`config.mk`:
```
export PLATFORM = asap7
export DESIGN_NAME = kmap_hold_timer
export DESIGN_NICKNAME = d
export VERILOG_FILES = /design/src/rtl/kmap_hold_timer.sv
export SDC_FILE = /design/constraint.sdc
export NUM_CORES = 1
export LEC_CHECK = 0
export ABC_AREA = 1
export BUFFER_PORTS_ARGS = -buffer_cell BUFx2_ASAP7_75t_R
export CORE_AREA = 1 1 5.1 5.3
export CORNER = WC
export DETAILED_ROUTE_END_ITERATION = 6
export DIE_AREA = 0 0 6.1 6.3
export GPL_TIMING_DRIVEN = 1
export PLACE_DENSITY = 0.6
export SYNTH_ARGS = -nofsm -noshare
export SYNTH_HDL_FRONTEND = slang
export SYNTH_SLANG_ARGS = --single-unit
```
`constraint.sdc`:
```
# times in ps, capacitances in fF
create_clock -name clk -period 991 [get_ports clk]
set_clock_uncertainty 15 [all_clocks]
set_input_delay 247.75 -clock clk [delete_from_list [all_inputs] [get_ports clk]]
set_output_delay 247.75 -clock clk [all_outputs]
set_load 1 [all_outputs]
```
`src/rtl/kmap_hold_timer.sv`:
```
// Hold-window timer: a down-counter reloaded to HOLD_CYCLES-1; 'last' flags the final cycle of each window.
module kmap_hold_timer #(
    parameter int HOLD_CYCLES = 4
) (
    input  logic clk,
    input  logic rst_n,
    input  logic load,
    input  logic en,
    output logic last
);

    localparam logic [7:0] RELOAD = 8'(HOLD_CYCLES - 1);

    logic [7:0] cnt;

    // Wraps back to RELOAD on its own so consecutive windows need no extra load pulse.
    always_ff @(posedge clk) begin
        if (!rst_n) begin
            cnt <= '0;
        end else if (load || (en && cnt == 8'd0)) begin
            cnt <= RELOAD;
        end else if (en) begin
            cnt <= cnt - 8'd1;
        end
    end

    assign last = (cnt == 8'd0);

endmodule

```
==> run_results.csv, run 1 <==
group,metric,value,unit
worst_setup_path,rr_endpoint,"cnt[6]$_SDFFE_PP0P_",
cts,clockRootBuffer,"BUFx2",
cts,clock_sinks,8,
route,wirelength,81,µm
timing,min_period,576,ps
cells_and_area,instances_no_fill,86,
worst_setup_path,cp_slowest_cell,"DFFHQNx1",
place,dp_hpwl,73.4,µm
global_routing,grt_max_degree,7,
synthesis,yosysWarnings,1,
cts,clk_pin_slew,24,ps
route,postRouteAntennaNets,0,
worst_setup_path,setup.worst_path.start,"cnt[0]$_SDFFE_PN0P_",
worst_setup_path,critical_path_class,"register to output port",
cells_and_area,nets,62,
global_routing,first_global_vias,401,
route,drc_errors,0,
timing,max_freq,1.74,GHz
synthesis,synth-simple-area-share,0.425,
worst_setup_path,end_kind,"output port",
cells_and_area,top_regs,"cnt x8",
cells_and_area,diodes,0,
worst_setup_path,crit_cells,5,
cells_and_area,fill_cells,90,
place,place.gp.congestion,0.470,
timing,final_max_slew_viol_count,0,
timing,slew-limit-headroom,0.656,
synthesis,synth-seq-area-share,0.321,
cells_and_area,area_delta_synth_final,19.0,%
timing,timing.final.crit_share,0.581,
cts,numCtsBuffers,3,
global_routing,grt_first_pass_wirelength,144,µm
hold_path,min_path_type,"register to register",
cells_and_area,drive_gt1_frac,0.464,
timing,setup_viol,0,
synthesis,synth_comb_area_leader,"simple AND/OR/NAND/NOR gates",
cts,ctsHoldBuffers,0,
pwr,p_sw,6.23,µW
floorplan,initial_utilization,0.444,
synthesis,ys_ff_latch,8,
pwr,internal-power,12.7,µW
floorplan,rows,15,
timing,setup-tns-final,0,ps
cells_and_area,largest_register_ffs,8,
timing,finalHoldViolations,0,
hold_path,hold_depth,2,
synthesis,synth_area,7.28,µm²
cts,cts_resized,0,
cells_and_area,largest_register,"cnt",
route,routedWlPerCell,0.942,µm
route,drt-initial-drc-count,4,
cts,cts.path.max_buffers,2,
synthesis,synth_xor_area_frac,0.0681,
pwr,clkPwrFrac,0.252,
floorplan,core-area,16.4,µm²
synthesis,synth_fa_ha_area_frac,0,
timing,rsz0062_at_grt,"false",
synthesis,async_flop_share,0,
route,dr.pass1.iters,2,
synthesis,synthCells,49,
route,vias,368,
global_routing,grt_usage,0.0312,
worst_setup_path,r2r-start,"cnt[0]$_SDFFE_PN0P_",
cts,postCtsSetupBuffers,0,
worst_setup_path,cp.required,728,ps
floorplan,die_y,6.30,µm
pwr,netSwitchingFraction,0.327,
pwr,combinationalPowerShare,0.287,
worst_setup_path,r2r_cells,5,
worst_setup_path,crit_buf_inv,2,
pwr,p_leak,83.9,nW
synthesis,avgSynthCellArea,0.148,µm²
global_routing,overflow,0,
synthesis,syn_nets,53,
synthesis,ys_types,16,
worst_setup_path,endpoint,"last",
synthesis,synth_compound_area_frac,0.134,
worst_setup_path,cp.arrival,313,ps
floorplan,die_w,6.10,µm
worst_setup_path,worstPathMaxFanout,4,
cts,htree_levels,1,
worst_setup_path,reg2reg_setup_slack,660,ps
synthesis,synth-main-ff-cell,"DFFHQNx1",
worst_setup_path,max_stage_delay,117,ps
outcome,status,"finished, final reports clean",
floorplan,io_pins,5,
route,vias_per_cell,4.28,
worst_setup_path,cp-start-kind,"register",
timing,worst_pin_slew,110,ps
place,port_buffers,4,
pwr,peakVddDrop,0.442,mV
floorplan,dieArea,38.4,µm²
pwr,sequentialPowerShare,0.461,
place,placedCellCount,83,
cts,cts_tree,"done",
worst_setup_path,path_cells,"NAND2x2, NOR2x2, NAND2x1, INVx1, BUFx2",
flow_run,cap_violations,0,
cts,insertion_delay,54,ps
pwr,power.density,2200,nW/µm²
worst_setup_path,path_delay_family,"flip-flops",
==> how the worst min path moves through the flow <==
| stage | slack (ps) | to | from |
|---|---|---|---|
| finish | 92 | cnt[7]$_SDFFE_PP0P_ | cnt[7]$_SDFFE_PP0P_ |
| global route | 97 | cnt[7]$_SDFFE_PP0P_ | cnt[7]$_SDFFE_PP0P_ |
| CTS | 92 | cnt[7]$_SDFFE_PP0P_ | cnt[7]$_SDFFE_PP0P_ |
| detailed placement | 92 | cnt[7]$_SDFFE_PP0P_ | cnt[7]$_SDFFE_PP0P_ |
| global placement | 91 | cnt[7]$_SDFFE_PP0P_ | cnt[7]$_SDFFE_PP0P_ |
| floorplan | 87 | cnt[7]$_SDFFE_PP0P_ | cnt[7]$_SDFFE_PP0P_ |
==> Yosys cell counts, types with 2 or more instances <==
cell	count	share of area
AO21x1	2	0.024
AOI21x1	5	0.080
DFFHQNx1	8	0.32
INVx1	7	0.042
NAND2x1	4	0.048
NAND2x2	3	0.060
NAND3x2	3	0.12
NOR2x1	2	0.024
NOR2x2	8	0.16
==> tightest hold or removal path, delay by kind of cell (launching register included) <==
kind            cells  cell delay (ps)
simple gates        1               16
compound gates      1               32
flops               1               79
==> final cells by class <==
class                   instances  area (µm²)  area share
well taps                      30       0.875       0.101
clock buffers                   3       0.219      0.0253
multi-input cells              33        4.56       0.527
flip-flops and latches          8        2.33       0.269
inverters                       8       0.379      0.0438
repair buffers                  4       0.292      0.0337
==> logic make-up (layout without fill, tap and decap cells) <==
logic type      Yosys count  after routing
buf+inv                   8             15
flops                     8              8
simple gates             21             21
compound gates            9              9
xor+xnor                  3              3
==> placed cells by master (no fill, tap or decap), types with 2 or more instances in the layout <==
| cell type | instances |
|---|---|
| NOR2x2 | 8 |
| DFFHQNx1 | 8 |
| INVx1 | 7 |
| BUFx2 | 7 |
| AOI21x1 | 5 |
| NAND2x1 | 4 |
| NAND2x2 | 3 |
| NAND3x2 | 3 |
| NOR2x1 | 2 |
| AO21x1 | 2 |
==> power by group through the flow <==
stage	clock network, mW	registers [mW]	logic (mW)
global route	0.00515	0.00881	0.00573
detailed placement	0	0.00903	0.00553
finish	0.00480	0.00878	0.00546
global placement	0	0.00901	0.00549
floorplan	0	0.00898	0.00469
CTS	0.00489	0.00878	0.00555
==> metal layers <==
| metal | vias up | GRT usage | wire length, µm |
|---|---|---|---|
| M7 | - | 0 | 0 |
| M6 | 0 | 0 | 0 |
| M5 | 0 | 0.0207 | 3 |
| M4 | 7 | 0.0183 | 5 |
| M3 | 13 | 0.0570 | 41 |
| M2 | 188 | 0.0588 | 30 |
| M1 | 160 | - | - |
==> stage by stage <==
stage | util | worst slack (ps) | power (mW) | area (µm²) | hold slack, ps
2_1_floorplan | - | 509 | 0.0137 | 7.28 | 87.1
3_3_place_gp | 0.515 | 479 | 0.0145 | 8.44 | 90.5
3_5_place_dp | 0.515 | 475 | 0.0146 | 8.44 | 92.1
5_1_grt | 0.528 | 402 | 0.0197 | 8.66 | 96.9
6_report | 0.528 | 415 | 0.0190 | 8.66 | 92.3
4_1_cts | 0.528 | 412 | 0.0192 | 8.66 | 92.2
(Power assumes the default switching activity.)
==> run 2: changes to the inputs <==
--- a/config.mk
+++ b/config.mk
@@ -12,7 +12,7 @@
 export DETAILED_ROUTE_END_ITERATION = 6
 export DIE_AREA = 0 0 6.1 6.3
 export GPL_TIMING_DRIVEN = 1
-export PLACE_DENSITY = 0.6
+export PLACE_DENSITY = 0.63
 export SYNTH_ARGS = -nofsm -noshare
 export SYNTH_HDL_FRONTEND = slang
 export SYNTH_SLANG_ARGS = --single-unit
==> constraint.sdc (replaced) <==
# times in ps, capacitances in fF
create_clock -name clk -period 480 [get_ports clk]
set_clock_uncertainty 15 [all_clocks]
set_input_delay 120 -clock clk [delete_from_list [all_inputs] [get_ports clk]]
set_output_delay 120 -clock clk [all_outputs]
set_load 1 [all_outputs]
==> run_results.csv, run 2 (synthesis gave the netlist of run 1 again) <==
group,metric,value,unit
place,port_buffers,4,
floorplan,dieArea,38.4,µm²
worst_setup_path,r2r_cells,5,
timing,worst_pin_slew,113,ps
cts,insertion_delay,54,ps
cts,postCtsSetupBuffers,0,
cells_and_area,most-common-layout-cells,"NOR2x2, DFFHQNx1, INVx1, BUFx2, AOI21x1",
worst_setup_path,critical_path_class,"register to output port",
worst_setup_path,cp_slowest_cell,"DFFHQNx1",
route,vias_per_cell,4.20,
floorplan,die_w,6.10,µm
route,routedWlPerCell,0.884,µm
worst_setup_path,r2r-start,"cnt[0]$_SDFFE_PN0P_",
cts,clock_sinks,8,
global_routing,first_global_vias,378,
worst_setup_path,max_stage_delay,117,ps
pwr,p_leak,83.9,nW
hold_path,worstHoldStart,"cnt[7]$_SDFFE_PP0P_",
place,dp_hpwl,64.5,µm
route,dr.pass1.iters,2,
hold_path,hold_end,"cnt[7]$_SDFFE_PP0P_",
floorplan,io_pins,5,
route,wirelength,76,µm
cts,numCtsBuffers,3,
route,routed-wl-m4,5,µm
global_routing,grt_max_degree,7,
pwr,power.density,4520,nW/µm²
pwr,power,39.1,µW
route,wl_m2,32,µm
worst_setup_path,worstPathMaxFanout,4,
cells_and_area,fill_cells,85,
floorplan,rows,15,
worst_setup_path,cp.arrival,315,ps
cells_and_area,nets,62,
hold_path,min_path_type,"register to register",
cells_and_area,diodes,0,
timing,setup_viol,0,
route,vias,361,
cells_and_area,area_delta_synth_final,19.0,%
pwr,peakVddDrop,0.893,mV
cells_and_area,top_regs,"cnt x8",
cts,cts_tree,"done",
cts,clockRootBuffer,"BUFx2",
cts,clk_pin_slew,23,ps
route,drc_errors,0,
worst_setup_path,rr_endpoint,"cnt[6]$_SDFFE_PP0P_",
worst_setup_path,cp.required,345,ps
cells_and_area,drive_gt1_frac,0.464,
floorplan,initial_utilization,0.444,
cells_and_area,fin_area,8.66,µm²
worst_setup_path,end_kind,"output port",
timing,min_period,450,ps
timing,timing.final.crit_share,0.938,
timing,setup-tns-final,0,ps
place,placed_cell_area,8.44,µm²
flow_run,cap_violations,0,
global_routing,grt_first_pass_wirelength,147,µm
cells_and_area,largest_register_ffs,8,
cts,cts.path.max_buffers,2,
cells_and_area,largest_register,"cnt",
timing,slew-limit-headroom,0.648,
route,dr_wl_m3,33,µm
floorplan,die_y,6.30,µm
global_routing,grt_usage,0.0318,
outcome,status,"finished, final reports clean",
global_routing,overflow,0,
cts,cts_resized,0,
timing,max_freq,2.22,GHz
route,drt-initial-drc-count,5,
cts,ctsHoldBuffers,0,
place,place.gp.congestion,0.482,
timing,final_max_slew_viol_count,0,
cts,htree_levels,1,
worst_setup_path,reg2reg_setup_slack,148,ps
worst_setup_path,path_cells,"NAND2x2, NOR2x2, NAND2x1, INVx1, BUFx2",
route,postRouteAntennaNets,0,
floorplan,core-area,16.4,µm²
timing,finalHoldViolations,0,
hold_path,hold_depth,2,
timing,rsz0062_at_grt,"false",
worst_setup_path,cp-start-kind,"register",
-- run 2: cell counts in the layout (fill, tap and decap cells not counted) --
No cell type changed its count.
-- run 2: how the worst max path moves through the flow --
stage / from / to / slack [ps]
floorplan: cnt[0]$_SDFFE_PN0P_ / last / 126
detailed placement: cnt[0]$_SDFFE_PN0P_ / last / 92
global placement: cnt[0]$_SDFFE_PN0P_ / last / 95
global route: cnt[0]$_SDFFE_PN0P_ / last / 14
CTS: cnt[0]$_SDFFE_PN0P_ / last / 28
finish: cnt[0]$_SDFFE_PN0P_ / last / 30
-- run 2: cell type report --
cell class	count	area (µm²)	area share
flip-flops and latches	8	2.33	0.269
well taps	30	0.875	0.101
multi-input cells	33	4.56	0.527
clock buffers	3	0.219	0.0253
inverters	8	0.379	0.0438
repair buffers	4	0.292	0.0337
-- run 2: routing by layer --
layer | global-route usage | vias to the layer above | share of wire
M1 | - | 161 | -
M2 | 0.0678 | 185 | 0.42
M3 | 0.0496 | 9 | 0.43
M4 | 0.0183 | 6 | 0.066
M5 | 0.0239 | 0 | 0.066
M6 | 0 | 0 | 0
M7 | 0 | - | 0
-- run 2: through the flow --
stage	utilization	hold slack [ps]	instances	setup WS [ps]
final	0.528	89.2	86	30.0
after global placement	0.515	89.1	83	95.5
after floorplan	-	87.1	49	126
after CTS	0.528	90.4	86	27.9
after detailed placement	0.515	90.4	83	92.3
after global routing	0.528	92.9	86	14.5
-- run 2: worst max-delay path, delay by kind of cell, from the launching register on --
kind | cells | cell delay [ps]
flops | 1 | 117
simple gates | 3 | 98
buf+inv | 2 | 45
-- run 2: where the power goes --
group,switching (mW),total [mW],internal (mW)
combinational,0.00652,0.0112,0.00461
clock,0.00485,0.00981,0.00496
sequential,0.00138,0.0181,0.0167
total,0.0128,0.0391,0.0263
==> run 3: changes to the inputs <==
==> constraint.sdc (replaced) <==
# times in ps, capacitances in fF
create_clock -name clk -period 380 [get_ports clk]
set_clock_uncertainty 15 [all_clocks]
set_input_delay 95 -clock clk [delete_from_list [all_inputs] [get_ports clk]]
set_output_delay 95 -clock clk [all_outputs]
set_load 1 [all_outputs]
==> run_results.csv, run 3 (synthesis gave the netlist of run 1 again) <==
group,metric,value,unit
timing,slew-limit-headroom,0.654,
cells_and_area,final_common_cell,"BUFx2",
route,drc_errors,0,
timing,setup_viol,0,
route,routedWlPerCell,0.818,µm
global_routing,grt_usage,0.0356,
cells_and_area,drive_gt1_frac,0.565,
route,vias,419,
cells_and_area,largest_register,"cnt",
global_routing,overflow,0,
place,port_buffers,4,
route,postRouteAntennaNets,0,
timing,holdWs,70.1,ps
outcome,status,"finished, final reports clean",
timing,final_max_slew_viol_count,0,
cts,htree_levels,1,
timing,timing.final.crit_share,0.990,
floorplan,die_y,6.30,µm
worst_setup_path,end_kind,"output port",
worst_setup_path,worstPathMaxFanout,2,
cts,numCtsBuffers,3,
floorplan,dieArea,38.4,µm²
cells_and_area,most-common-layout-cells,"BUFx2, NOR2x2, DFFHQNx1",
pwr,power,52.4,µW
pwr,power.density,5440,nW/µm²
floorplan,rows,15,
route,top_layer,"M5",
cells_and_area,largest_register_ffs,8,
worst_setup_path,cp.required,270,ps
cts,cts.path.max_buffers,2,
timing,min_period,376,ps
global_routing,grt_first_pass_wirelength,170,µm
place,place.gp.congestion,0.470,
global_routing,first_global_vias,450,
cts,insertion_delay,54,ps
route,routed-wl-m4,6,µm
cts,clock_sinks,8,
place,dp_hpwl,65.5,µm
timing,rsz0062_at_grt,"true",
cts,ctsHoldBuffers,0,
timing,worst_pin_slew,111,ps
pwr,peakVddDrop,1.41,mV
hold_path,min_path_type,"primary input to register",
flow_run,cap_violations,0,
cells_and_area,fin_area,9.62,µm²
worst_setup_path,cp.arrival,266,ps
timing,setup_slack,3.67,ps
global_routing,grt_max_degree,7,
cts,clockRootBuffer,"BUFx2",
route,dr_wl_m3,37,µm
place,placed_cell_area,8.59,µm²
floorplan,io_pins,5,
route,vias_per_cell,4.23,
cts,clk_pin_slew,23,ps
timing,max_freq,2.66,GHz
cts,cts_tree,"done",
cells_and_area,instances_no_fill,99,
cells_and_area,finish.utilization,0.587,
timing,setup-tns-final,0,ps
place,placedCellCount,85,
cells_and_area,diodes,0,
pwr,p_leak,102,nW
worst_setup_path,cp-start-kind,"register",
cells_and_area,area_delta_synth_final,32.3,%
route,dr.pass1.iters,2,
route,wirelength,81,µm
cells_and_area,nets,75,
cells_and_area,top_regs,"cnt x8",
route,drt-initial-drc-count,1,
floorplan,die_w,6.10,µm
floorplan,core-area,16.4,µm²
place,detailedPlace.worstSlack,28.5,ps
route,wl_m2,31,µm
floorplan,initial_utilization,0.444,
worst_setup_path,critical_path_class,"register to output port",
timing,finalHoldViolations,0,
## run 3: cell types whose count changed in the layout (fill, tap and decap cells not counted)
cell	previous run	this run
BUFx2	7	19
BUFx3	0	1
## run 3: report_power, final
| group | switching [mW] | internal [mW] | total, mW |
|---|---|---|---|
| Sequential | 0.000986 | 0.0211 | 0.0221 |
| Combinational | 0.00967 | 0.00818 | 0.0179 |
| Clock | 0.00607 | 0.00626 | 0.0123 |
| Total | 0.0167 | 0.0355 | 0.0524 |
## run 3: worst paths after layout
| kind | start | end | slack (ps) | depth (start not counted) |
|---|---|---|---|---|
| max | cnt[4]$_SDFFE_PP0P_ | last | 4 | 5 |
| min | load | cnt[0]$_SDFFE_PN0P_ | 70 | 3 |
| max reg2reg | cnt[2]$_SDFFE_PP0P_ | cnt[6]$_SDFFE_PP0P_ | 41 | 7 |
| min reg2reg | cnt[7]$_SDFFE_PP0P_ | cnt[7]$_SDFFE_PP0P_ | 90 | 2 |
## run 3: critical path, stage by stage (launching register included)
cell,delay (ps)
DFFHQNx1,92
NAND2x2,34
NOR2x2,20
NAND2x1,24
INVx1,15
BUFx3,27
## run 3: final cells by class
cell class	instances	area [µm²]
flip-flops and latches	8	2.33
inverters	8	0.379
clock buffers	3	0.219
repair buffers	17	1.25
fillers	88	6.78
multi-input cells	33	4.56
well taps	30	0.875
## run 3: what timing repair did
item / in CTS / in global routing
resized for setup: 0 / 1
pin swaps: 4 / 4
setup endpoints to repair: 1 / 1
cloned: 0 / 0
setup buffers: 9 / 2
## run 3: metal layers
layer / vias to the layer above / global-route usage
M5: 0 / 0.0239
M2: 215 / 0.0738
M3: 10 / 0.0602
M1: 187 / -
M7: - / 0
M6: 0 / 0
M4: 7 / 0.0195
